--- src/rtl/barrel_pkg.sv ---
`default_nettype none
// ============================================================================
//  Module      : barrel_pkg
//  Description : Shared types and constants for the 8-bit right-rotator and
//                the request queue that feeds it.
//                  c_DATA_W  - rotator / data word width
//                  c_AMT_W   - rotate-amount width (log2 of c_DATA_W)
//                  rot_req_t - one queued rotate request {data, amt}
//                  rotr()    - reference right-rotate used by the rotator
//  Revision    : 1.0 - initial release
// ============================================================================
package barrel_pkg;

    localparam int c_DATA_W = 8;
    localparam int c_AMT_W  = 3;

    typedef struct packed {
        logic [c_DATA_W-1:0] data;
        logic [c_AMT_W-1:0]  amt;
    } rot_req_t;

    // Right-rotate: the doubled word shifted right leaves the rotated value
    // in its low half.
    function automatic logic [c_DATA_W-1:0] rotr(
        input logic [c_DATA_W-1:0] a,
        input logic [c_AMT_W-1:0]  amt
    );
        logic [2*c_DATA_W-1:0] w_dbl;
        w_dbl = {a, a} >> amt;
        return w_dbl[c_DATA_W-1:0];
    endfunction

endpackage
`default_nettype wire

--- src/rtl/rot_req_fifo_ctrl.sv ---
`default_nettype none
// ============================================================================
//  Module      : rot_req_fifo_ctrl
//  Description : Pointer / occupancy control for the rotate-request queue.
//                Qualifies push and pop, tracks read/write pointers and the
//                entry count, and produces the storage write enable.
//  Ports       : clk          - clock, rising edge
//                rst_n        - synchronous active-low reset
//                i_flush      - synchronous clear of pointers and count
//                i_in_valid   - producer request valid
//                i_out_ready  - consumer pops head
//                o_in_ready   - queue can accept (not full, not in reset)
//                o_out_valid  - queue not empty
//                o_wr_en      - write storage[o_wr_ptr] this cycle
//                o_wr_ptr     - write pointer
//                o_rd_ptr     - read pointer (head entry)
//                o_count      - occupancy, 0..DEPTH
//  Revision    : 1.0 - initial release
// ============================================================================
module rot_req_fifo_ctrl #(
    parameter  int DEPTH   = 4,
    localparam int c_PTR_W = $clog2(DEPTH),
    localparam int c_CNT_W = c_PTR_W + 1
) (
    input  logic               clk,
    input  logic               rst_n,
    input  logic               i_flush,
    input  logic               i_in_valid,
    input  logic               i_out_ready,
    output logic               o_in_ready,
    output logic               o_out_valid,
    output logic               o_wr_en,
    output logic [c_PTR_W-1:0] o_wr_ptr,
    output logic [c_PTR_W-1:0] o_rd_ptr,
    output logic [c_CNT_W-1:0] o_count
);

    localparam logic [c_CNT_W-1:0] c_FULL  = c_CNT_W'(DEPTH);
    localparam logic [c_PTR_W-1:0] c_PTR_1 = c_PTR_W'(1);
    localparam logic [c_CNT_W-1:0] c_CNT_1 = c_CNT_W'(1);

    logic [c_PTR_W-1:0] r_wr_ptr;
    logic [c_PTR_W-1:0] r_rd_ptr;
    logic [c_CNT_W-1:0] r_count;

    logic w_in_ready;
    logic w_out_valid;
    logic w_push;
    logic w_pop;

    // Ready is forced low during reset so a producer never sees a handshake
    // that the reset branch below would discard.
    assign w_in_ready  = (r_count != c_FULL) & rst_n;
    assign w_out_valid = (r_count != '0);
    assign w_push      = i_in_valid & w_in_ready;
    assign w_pop       = i_out_ready & w_out_valid;

    always_ff @(posedge clk) begin
        if (!rst_n) begin
            r_wr_ptr <= '0;
            r_rd_ptr <= '0;
            r_count  <= '0;
        end else if (i_flush) begin
            r_wr_ptr <= '0;
            r_rd_ptr <= '0;
            r_count  <= '0;
        end else begin
            // Pointers are exactly log2(DEPTH) bits, so wrap is free.
            if (w_push) r_wr_ptr <= r_wr_ptr + c_PTR_1;
            if (w_pop)  r_rd_ptr <= r_rd_ptr + c_PTR_1;
            case ({w_push, w_pop})
                2'b10:   r_count <= r_count + c_CNT_1;
                2'b01:   r_count <= r_count - c_CNT_1;
                default: r_count <= r_count;
            endcase
        end
    end

    assign o_in_ready  = w_in_ready;
    assign o_out_valid = w_out_valid;
    // A push coinciding with flush is dropped, so storage is left alone.
    assign o_wr_en     = w_push & ~i_flush;
    assign o_wr_ptr    = r_wr_ptr;
    assign o_rd_ptr    = r_rd_ptr;
    assign o_count     = r_count;

endmodule
`default_nettype wire

--- src/rtl/rot_req_fifo.sv ---
`default_nettype none
// ============================================================================
//  Module      : rot_req_fifo
//  Description : First-word-fall-through queue of rotate requests placed
//                ahead of the combinational right-rotator. The head entry
//                drives the rotator's a/amt inputs; the consumer pops it once
//                the rotated result has been taken. No combinational path
//                runs from the producer side to the consumer side.
//  Ports       : clk        - clock, rising edge
//                rst_n      - synchronous active-low reset
//                flush      - synchronous clear (storage retained)
//                in_valid   - producer request valid
//                in_ready   - queue can accept
//                in_data    - word to rotate
//                in_amt     - right-rotate amount
//                out_valid  - head entry valid
//                out_ready  - consumer pops head
//                out_data   - head word (rotator a)
//                out_amt    - head amount (rotator amt)
//                count      - occupancy, 0..DEPTH
//  Revision    : 1.0 - initial release
// ============================================================================
module rot_req_fifo
    import barrel_pkg::*;
#(
    parameter int DATA_W = c_DATA_W,
    parameter int AMT_W  = c_AMT_W,
    parameter int DEPTH  = 4
) (
    input  logic                   clk,
    input  logic                   rst_n,
    input  logic                   flush,
    input  logic                   in_valid,
    output logic                   in_ready,
    input  logic [DATA_W-1:0]      in_data,
    input  logic [AMT_W-1:0]       in_amt,
    output logic                   out_valid,
    input  logic                   out_ready,
    output logic [DATA_W-1:0]      out_data,
    output logic [AMT_W-1:0]       out_amt,
    output logic [$clog2(DEPTH):0] count
);

    localparam int c_PTR_W = $clog2(DEPTH);

    // Elaboration-time parameter checks.
    if ((DEPTH < 2) || ((DEPTH & (DEPTH - 1)) != 0)) begin : g_chk_depth
        $error("rot_req_fifo: DEPTH must be a power of two and >= 2");
    end
    if (AMT_W != $clog2(DATA_W)) begin : g_chk_amt_w
        $error("rot_req_fifo: AMT_W must equal clog2(DATA_W)");
    end
    if ((DATA_W != c_DATA_W) || (AMT_W != c_AMT_W)) begin : g_chk_pkg
        $error("rot_req_fifo: DATA_W/AMT_W must match barrel_pkg");
    end

    logic               w_wr_en;
    logic [c_PTR_W-1:0] w_wr_ptr;
    logic [c_PTR_W-1:0] w_rd_ptr;

    rot_req_t r_mem [DEPTH];

    rot_req_fifo_ctrl #(
        .DEPTH (DEPTH)
    ) u_ctrl (
        .clk         (clk),
        .rst_n       (rst_n),
        .i_flush     (flush),
        .i_in_valid  (in_valid),
        .i_out_ready (out_ready),
        .o_in_ready  (in_ready),
        .o_out_valid (out_valid),
        .o_wr_en     (w_wr_en),
        .o_wr_ptr    (w_wr_ptr),
        .o_rd_ptr    (w_rd_ptr),
        .o_count     (count)
    );

    // Storage is cleared only by reset; flush just rewinds the pointers, and
    // popped entries keep their contents.
    always_ff @(posedge clk) begin
        if (!rst_n) begin
            for (int i = 0; i < DEPTH; i++) begin
                r_mem[i] <= '0;
            end
        end else if (w_wr_en) begin
            r_mem[w_wr_ptr] <= '{data: in_data, amt: in_amt};
        end
    end

    assign out_data = r_mem[w_rd_ptr].data;
    assign out_amt  = r_mem[w_rd_ptr].amt;

endmodule
`default_nettype wire

--- config.mk ---
export PLATFORM = ihp-sg13g2
export DESIGN_NAME = rot_req_fifo
export DESIGN_NICKNAME = d
export VERILOG_FILES = /design/src/rtl/barrel_pkg.sv /design/src/rtl/rot_req_fifo_ctrl.sv /design/src/rtl/rot_req_fifo.sv
export SDC_FILE = /design/constraint.sdc
export NUM_CORES = 1
export LEC_CHECK = 0
export BUFFER_PORTS_ARGS = -buffer_cell sg13g2_buf_2
export CAP_MARGIN = 5
export CORE_ASPECT_RATIO = 0.7
export CORE_MARGIN = 20
export CORE_UTILIZATION = 49
export DETAILED_ROUTE_END_ITERATION = 10
export PLACE_DENSITY = 0.73
export SETUP_SLACK_MARGIN = 0.2
export SYNTH_ARGS = -nofsm -noshare
export SYNTH_HDL_FRONTEND = slang
export SYNTH_SLANG_ARGS = --single-unit
--- constraint.sdc ---
create_clock -name clk -period 1.05 [get_ports clk]
set_clock_uncertainty 0.1 [all_clocks]
set_input_delay 0.0525 -clock clk [delete_from_list [all_inputs] [get_ports clk]]
set_output_delay 0.0525 -clock clk [all_outputs]
set_load 0.03 [all_outputs]
==> impl_results.md, run 1 <==
* Status: finished with violations
* Failing checks: negative setup slack
* WL Metal4 at 69 um
* Library cells used by synthesis at 31
* # setup viols final at 41
* Crit path max-delay family: simple AND/OR/NAND/NOR gates
* Die span in y at 123.0 um
* Final Hold Vio Count at 0
* Worst hold path type: in2reg
* Pre-Repair DR Iteration Count at 4
* CTS Buf Count at 9
* Largest fanout on the critical path at 5
* WL Metal2 at 4708 um
* Compound-cell area share of the yosys netlist at 1.921%
* Total die area at 19,490 um2
* Kind of critical path: reg2reg
* # diodes at 0
* Final min period at 1095 ps
* Clock Latency Late Sink at 240 ps
* Share of cells above drive strength 1 at 24.93%
* Hold WS at 17.69 ps
* XOR/XNOR Fraction of Synth Area at 1.507%
* Port buffer count at 31
* Core ar. at 9373 um2
* Initial drt markers at 64
* Post-DP HPWL at 6097 um
* Wirelength, routed at 8720 um
* Global Route Usage Sum at 6.214%
* Routability-driven placement congestion ratio at 0.4918
* R2R setup slack at -50 ps
* Layout area overhead at 35.18%
* Initial antenna violation count at 0
* DRC violations left at 0
* Slowest CP cell: or4_2
* Register area share after synthesis at 53.90%
* Antenna Violating Nets Remaining at 0
* Worst r2r path cells at 5
* H-Tree Level Count at 3
* Final setup margin at -45.41 ps
* Max-cap viol count at 0
* Max transition margin at 92.61%
* WL Metal3 at 3942 um
* Pins over their fanout limit at 0
* Synth Register Bits at 53
* Tightest Pin Transition at 185.3 ps
* Die W at 158.5 um
* Syn Inst Count at 211
* Leakage at 229.2 nW
* Gr ovfl total at 0
* Worst Hold End: u_ctrl.o_count[1]
* First-pass GRT wire length at 13,670 um
* Worst Hold Depth at 3
* Vias in the first global route at 2,116
* Root Buffer: buf_4
* Largest family of logic cells by synthesized area: multiplexers
* R2r startpoint: u_ctrl.o_count[0]
* Via/cell ratio at 5.464
* Deepest clock path buffer count at 2
* Critical-path cell list: nand2b_1, o21ai_1, or4_2, buf_8, mux2_1
* Reg-to-reg endpoint: r_mem[1][3]
* Mux cell area share after synthesis at 25.35%
* Fin nets at 360
* Unrepaired setup endpoints after global routing: true
* Wirelength per Cell at 24.99 um
* Setup crit end kind: register
* Startpoint type of the worst setup path: register
* Ports at 32
* WP data arrival at 1120 ps
* Vias at 1,907
* Final Max Tran Viols at 0
* Final Cycle Share at 104.3%
* CP required at 1070 ps
* Critical hold path startpoint: out_ready
* Top Layer Used: Metal4
* TritonCTS clock tree: done
* Initial Util at 51.39%
* CP peak stage delay at 270 ps
* Clk slew on worst S/H paths at 50 ps
* FP Rows at 21
* Peak supply drop at 6.487 mV
* Total design power at 3.925 mW
* Largest net degree at the start of global routing at 9
* Yosys warns at 1
* Post-Syn Area at 4817 um2
* Clock sink count at 53
* Simple logic cell fraction of the synthesized area at 13.60%
* Well Taps at 0
* Buffers & Inverters on Critical Path at 1
* Pwr per Cell Area at 602.7 nW/um2
* Syn Area/Cell at 22.83 um2
* Fmax at 912.9 MHz
[sequential cells by signal (all words and copies together), names as in the netlist, named ones only]
signal           cells
u_ctrl.o_wr_ptr      2
u_ctrl.o_count       3
r_mem               44
u_ctrl.o_rd_ptr      2
[synth_stat cells (all sizes together)]
cell type / instances / area share (%)
mux4: 11 / 8.7
buf: 9 / 2.4
a21oi: 4 / 0.87
nand2b: 3 / 0.56
or3: 1 / 0.26
dlygate4sd2: 1 / 0.30
and2: 45 / 8.5
nand2: 3 / 0.45
inv: 5 / 0.56
dfrbpq: 53 / 54
dlygate4sd1: 1 / 0.30
nor2: 9 / 1.4
nand4: 1 / 0.23
mux2: 44 / 17
or4: 1 / 0.34
o21ai: 4 / 0.75
nor3: 1 / 0.19
tiehi: 1 / 0.15
nand3b: 2 / 0.53
xnor2: 2 / 0.60
nor4: 1 / 0.23
nor2b: 2 / 0.38
a221oi: 1 / 0.30
xor2: 3 / 0.90
nand3: 3 / 0.56
[worst min-delay path, delay by kind of cell]
| family | cells | cell delay (ps) |
|---|---|---|
| compound gates | 2 | 150 |
| buf+inv | 1 | 110 |
[through the flow]
step	setup TNS [ps]	setup WS [ps]	cell area, um2	util, %	instances
finish	-857.4	-45.41	6512	69.47	349
global route	-3445	-91.04	6512	69.47	349
CTS	-420.7	-30.68	6416	68.45	345
detailed placement	-31.45	-8.505	5648	60.26	310
global placement	-63.87	-17.91	5648	60.26	310
floorplan	-1643	-122.9	5216	-	263
[timing repair]
| item | 4_1_cts | 5_1_grt |
|---|---|---|
| cloned | 0 | 0 |
| pin swaps | 13 | 9 |
| hold endpoints to repair | 41 | 0 |
| gates resized for setup | 46 | 9 |
| setup endpoints to repair | 68 | 68 |
| hold buffers | 11 | 0 |
| setup buffers | 8 | 4 |
[metal layers]
layer | track usage, % | vias to the layer above
Metal1 | - | 1006
Metal3 | 10.13 | 15
Metal5 | 0 | -
Metal2 | 15.35 | 886
Metal4 | 0 | 0
[power breakdown]
part / internal (mW) / switching [mW]
clock network: 0.367 / 0.435
registers: 2.78 / 0.0155
logic: 0.176 / 0.151
[how the worst max path moves through the flow]
stage / from / to / cells past startpoint
2_1_floorplan: u_ctrl.o_count[0] / r_mem[1][10] / 5
3_3_place_gp: u_ctrl.o_wr_ptr[1] / r_mem[3][5] / 4
3_5_place_dp: u_ctrl.o_wr_ptr[1] / r_mem[3][5] / 4
4_1_cts: register / out_data[5] / 3
5_1_grt: u_ctrl.o_count[1] / r_mem[0][9] / 6
6_report: u_ctrl.o_count[0] / r_mem[1][3] / 5
[cell families (layout without fill, tap and decap cells)]
| group | after synthesis | after routing |
|---|---|---|
| multiplexers | 55 | 55 |
| AND/OR/NAND/NOR | 72 | 72 |
| XOR/XNOR | 5 | 5 |
| buffers and inverters | 16 | 102 |
| AO/OA/AOI/OAI | 9 | 9 |
| flip-flops | 53 | 53 |
| other | 1 | 53 |
[cells in the final DEF, fill, tap and decap left out, types with 3 or more instances in the layout]
cell type | synthesis | final
buf_8 | 2 | 12
nor2_1 | 9 | 7
buf_4 | 2 | 24
xor2_1 | 3 | 3
nand3_1 | 3 | 3
inv_1 | 5 | 7
o21ai_1 | 4 | 4
buf_16 | 0 | 5
mux4_1 | 11 | 11
tiehi | 1 | 53
dfrbpq_1 | 53 | 47
nand2_2 | 0 | 3
and2_1 | 44 | 44
buf_1 | 3 | 18
buf_2 | 2 | 24
nand2b_1 | 3 | 3
dfrbpq_2 | 0 | 6
dlygate4sd3_1 | 0 | 11
mux2_1 | 42 | 42
[final cells by class]
class                   instances  area (um2)
multi-input cells             141        2088
repair buffers                 81        1227
clock inverters                 3       16.33
inverters                       5       29.03
tie cells                      53       384.7
clock buffers                  13       159.7
flip-flops and latches         53        2607
fillers                       426        2861
No activity file was read; power rests on OpenSTA's default activity.
==> run 2: changes to the inputs <==
--- a/config.mk
+++ b/config.mk
@@ -8,7 +8,7 @@
 export BUFFER_PORTS_ARGS = -buffer_cell sg13g2_buf_2
 export CAP_MARGIN = 5
 export CORE_ASPECT_RATIO = 0.7
-export CORE_MARGIN = 20
+export CORE_MARGIN = 25
 export CORE_UTILIZATION = 49
 export DETAILED_ROUTE_END_ITERATION = 10
 export PLACE_DENSITY = 0.73
==> impl_results.md, run 2 (synthesis results as in run 1) <==
* Status: finished with violations (unchanged)
* Failing checks: negative setup slack (unchanged)
* Total die area at 22,400 um2 (was 19,490 um2)
* CP required at 1060 ps (was 1070 ps)
* CTS Buf Count at 9 (unchanged)
* Die W at 168.5 um (was 158.5 um)
* Wirelength per Cell at 25.59 um (was 24.99 um)
* Final min period at 1165 ps (was 1095 ps)
* Sw frac at 15.57% (was 15.33%)
* Antenna Violating Nets Remaining at 0 (unchanged)
* Layout area overhead at 38.19% (was 35.18%)
* Port buffer count at 31 (unchanged)
* FP Rows at 21 (unchanged)
* Unrepaired setup endpoints after global routing: true (unchanged)
* Total design power at 3.945 mW (was 3.925 mW)
* WP data arrival at 1180 ps (was 1120 ps)
* Peak supply drop at 6.779 mV (was 6.487 mV)
* Most common cell after layout, fill and taps aside: tiehi (unchanged)
* Slowest CP cell: dfrbpq_2 (was or4_2)
* Clk pwr share at 20.6% (was 20.4%)
* Die span in y at 133.0 um (was 123.0 um)
* Max reg flops at 44 (unchanged)
* Pwr per Cell Area at 592.7 nW/um2 (was 602.7 nW/um2)
* # diodes at 0 (unchanged)
* Post-DP HPWL at 6225 um (was 6097 um)
* Fillers at 378 (was 426)
* CP peak stage delay at 200 ps (was 270 ps)
* First-pass GRT wire length at 14,260 um (was 13,670 um)
* Max transition margin at 91.28% (was 92.61%)
* Fmax at 858.6 MHz (was 912.9 MHz)
* Setup crit end kind: register (unchanged)
* Final setup margin at -114.8 ps (was -45.41 ps)
* Startpoint type of the worst setup path: register (unchanged)
* TritonCTS clock tree: done (unchanged)
* Share of cells above drive strength 1 at 26.04% (was 24.93%)
* Largest fanout on the critical path at 5 (unchanged)
* Final Max Tran Viols at 0 (unchanged)
* Placement Setup Slack at -31.52 ps (was -8.505 ps)
* Power Internal at 3.331 mW (was 3.323 mW)
* Pins over their fanout limit at 0 (unchanged)
* P_sw at 0.6141 mW (was 0.6019 mW)
* Comb power frac at 8.6% (was 8.3%)
* Core ar. at 9335 um2 (was 9373 um2)
* # setup viols final at 50 (was 41)
* Gr ovfl total at 0 (unchanged)
* Wirelength, routed at 9239 um (was 8720 um)
* Worst hold path type: in2reg (unchanged)
* Via/cell ratio at 5.418 (was 5.464)
* Deepest clock path buffer count at 2 (unchanged)
* Root Buffer: buf_4 (unchanged)
* Largest register by flop count: r_mem (unchanged)
* Leakage at 226.1 nW (was 229.2 nW)
* Initial Util at 51.60% (was 51.39%)
* Initial antenna violation count at 0 (unchanged)
* Vias in the first global route at 2,123 (was 2,116)
* Final Hold Vio Count at 0 (unchanged)
* Clock Latency Late Sink at 240 ps (about the same)
* Vias at 1,956 (was 1,907)
* Clk slew on worst S/H paths at 50 ps (about the same)
* Global Route Usage Sum at 5.689% (was 6.214%)
* Critical-path cell list: buf_2, nor2b_2, a21oi_2, buf_2, nand3_1, buf_4, buf_16, mux2_1 (was nand2b_1, o21ai_1, or4_2, buf_8, mux2_1)
* Final setup TNS at -2684 ps (was -857.4 ps)
* Kind of critical path: reg2reg (unchanged)
* Tightest Pin Transition at 218.7 ps (was 185.3 ps)
* DRC violations left at 0 (unchanged)
* Ports at 32 (unchanged)
* H-Tree Level Count at 3 (unchanged)
* Crit path max-delay family: buffers and inverters (was simple AND/OR/NAND/NOR gates)
* Well Taps at 0 (unchanged)
* Worst path most repeated cell: buf_2
* Fin util at 71.31% (was 69.47%)
* Routability-driven placement congestion ratio at 0.4798 (was 0.4918)
* Buffers & Inverters on Critical Path at 4 (was 1)
* Final Cycle Share at 110.9% (was 104.3%)
* Share of power burned in registers at 70.8% (was 71.2%)
* Largest net degree at the start of global routing at 9 (unchanged)
* Clock sink count at 53 (unchanged)
* Initial drt markers at 64 (unchanged)
* Pre-Repair DR Iteration Count at 4 (unchanged)
* Fin nets at 372 (was 360)
* Max-cap viol count at 0 (unchanged)
* Most frequent cells in the layout: 53 x tiehi, 48 x dfrbpq_1, 44 x and2_1 (was 53 x tiehi, 47 x dfrbpq_1, 44 x and2_1)
## run 2: timing repair
item                                   CTS  global route
pin swaps                               11             9
setup endpoints to repair               66            68
resized for setup                       56            20
setup buffers                           11            12
hold buffers                            11             0
endpoints found under the hold margin   42             0
## run 2: cell type report
cell class,instances,area (um2),area share (%)
Timing Repair Buffer,93,1361,20.44
Clock buffer,13,159.7,2.398
Inverter,5,30.84,0.4633
Sequential cell,53,2605,39.14
Clock inverter,3,16.33,0.2453
Tie cell,53,384.7,5.778
Multi-Input combinational cell,141,2099,31.53
## run 2: path summary, 6_finish.rpt
kind / to / startpoint / slack [ps] / cells past startpoint
worst max-delay path: r_mem[0][3] / u_ctrl.o_count[0] / -110 / 8
worst min-delay path: u_ctrl.o_count[2] / flush / 20 / 3
worst max register to register: r_mem[0][3] / u_ctrl.o_count[0] / -110 / 8
worst min register to register: r_mem[3][2] / r_mem[3][2] / 220 / 1
## run 2: per-stage QoR
| step | hold WS [ps] | instance area [um2] | cells |
|---|---|---|---|
| after floorplan | 83.73 | 5216 | 263 |
| after global placement | 172.7 | 5592 | 311 |
| after detailed placement | 173.9 | 5592 | 311 |
| after CTS | 1.237 | 6403 | 349 |
| after global routing | 19.50 | 6657 | 361 |
| final | 22.17 | 6657 | 361 |
## run 2: power groups by stage
stage,Sequential (mW),Clock [mW],Combinational (mW)
after floorplan,2.83,0,0.167
after detailed placement,2.83,0,0.250
final,2.79,0.814,0.338
after global routing,2.79,0.910,0.365
after CTS,2.79,0.833,0.304
after global placement,2.83,0,0.247
## run 2: worst min-delay path, delay by kind of cell
kind | cells | cell delay, ps
buffers and inverters | 1 | 70
AND/OR/NAND/NOR | 2 | 190
## run 2: metal layers
| layer | share of wire (%) | global-route usage (%) | vias to the layer above | wire [um] |
|---|---|---|---|---|
| Metal1 | - | - | 1034 | - |
| Metal2 | 57 | 14.81 | 891 | 5280 |
| Metal3 | 41 | 8.673 | 31 | 3785 |
| Metal4 | 1.9 | 0 | 0 | 173 |
| Metal5 | 0 | 0 | - | 0 |
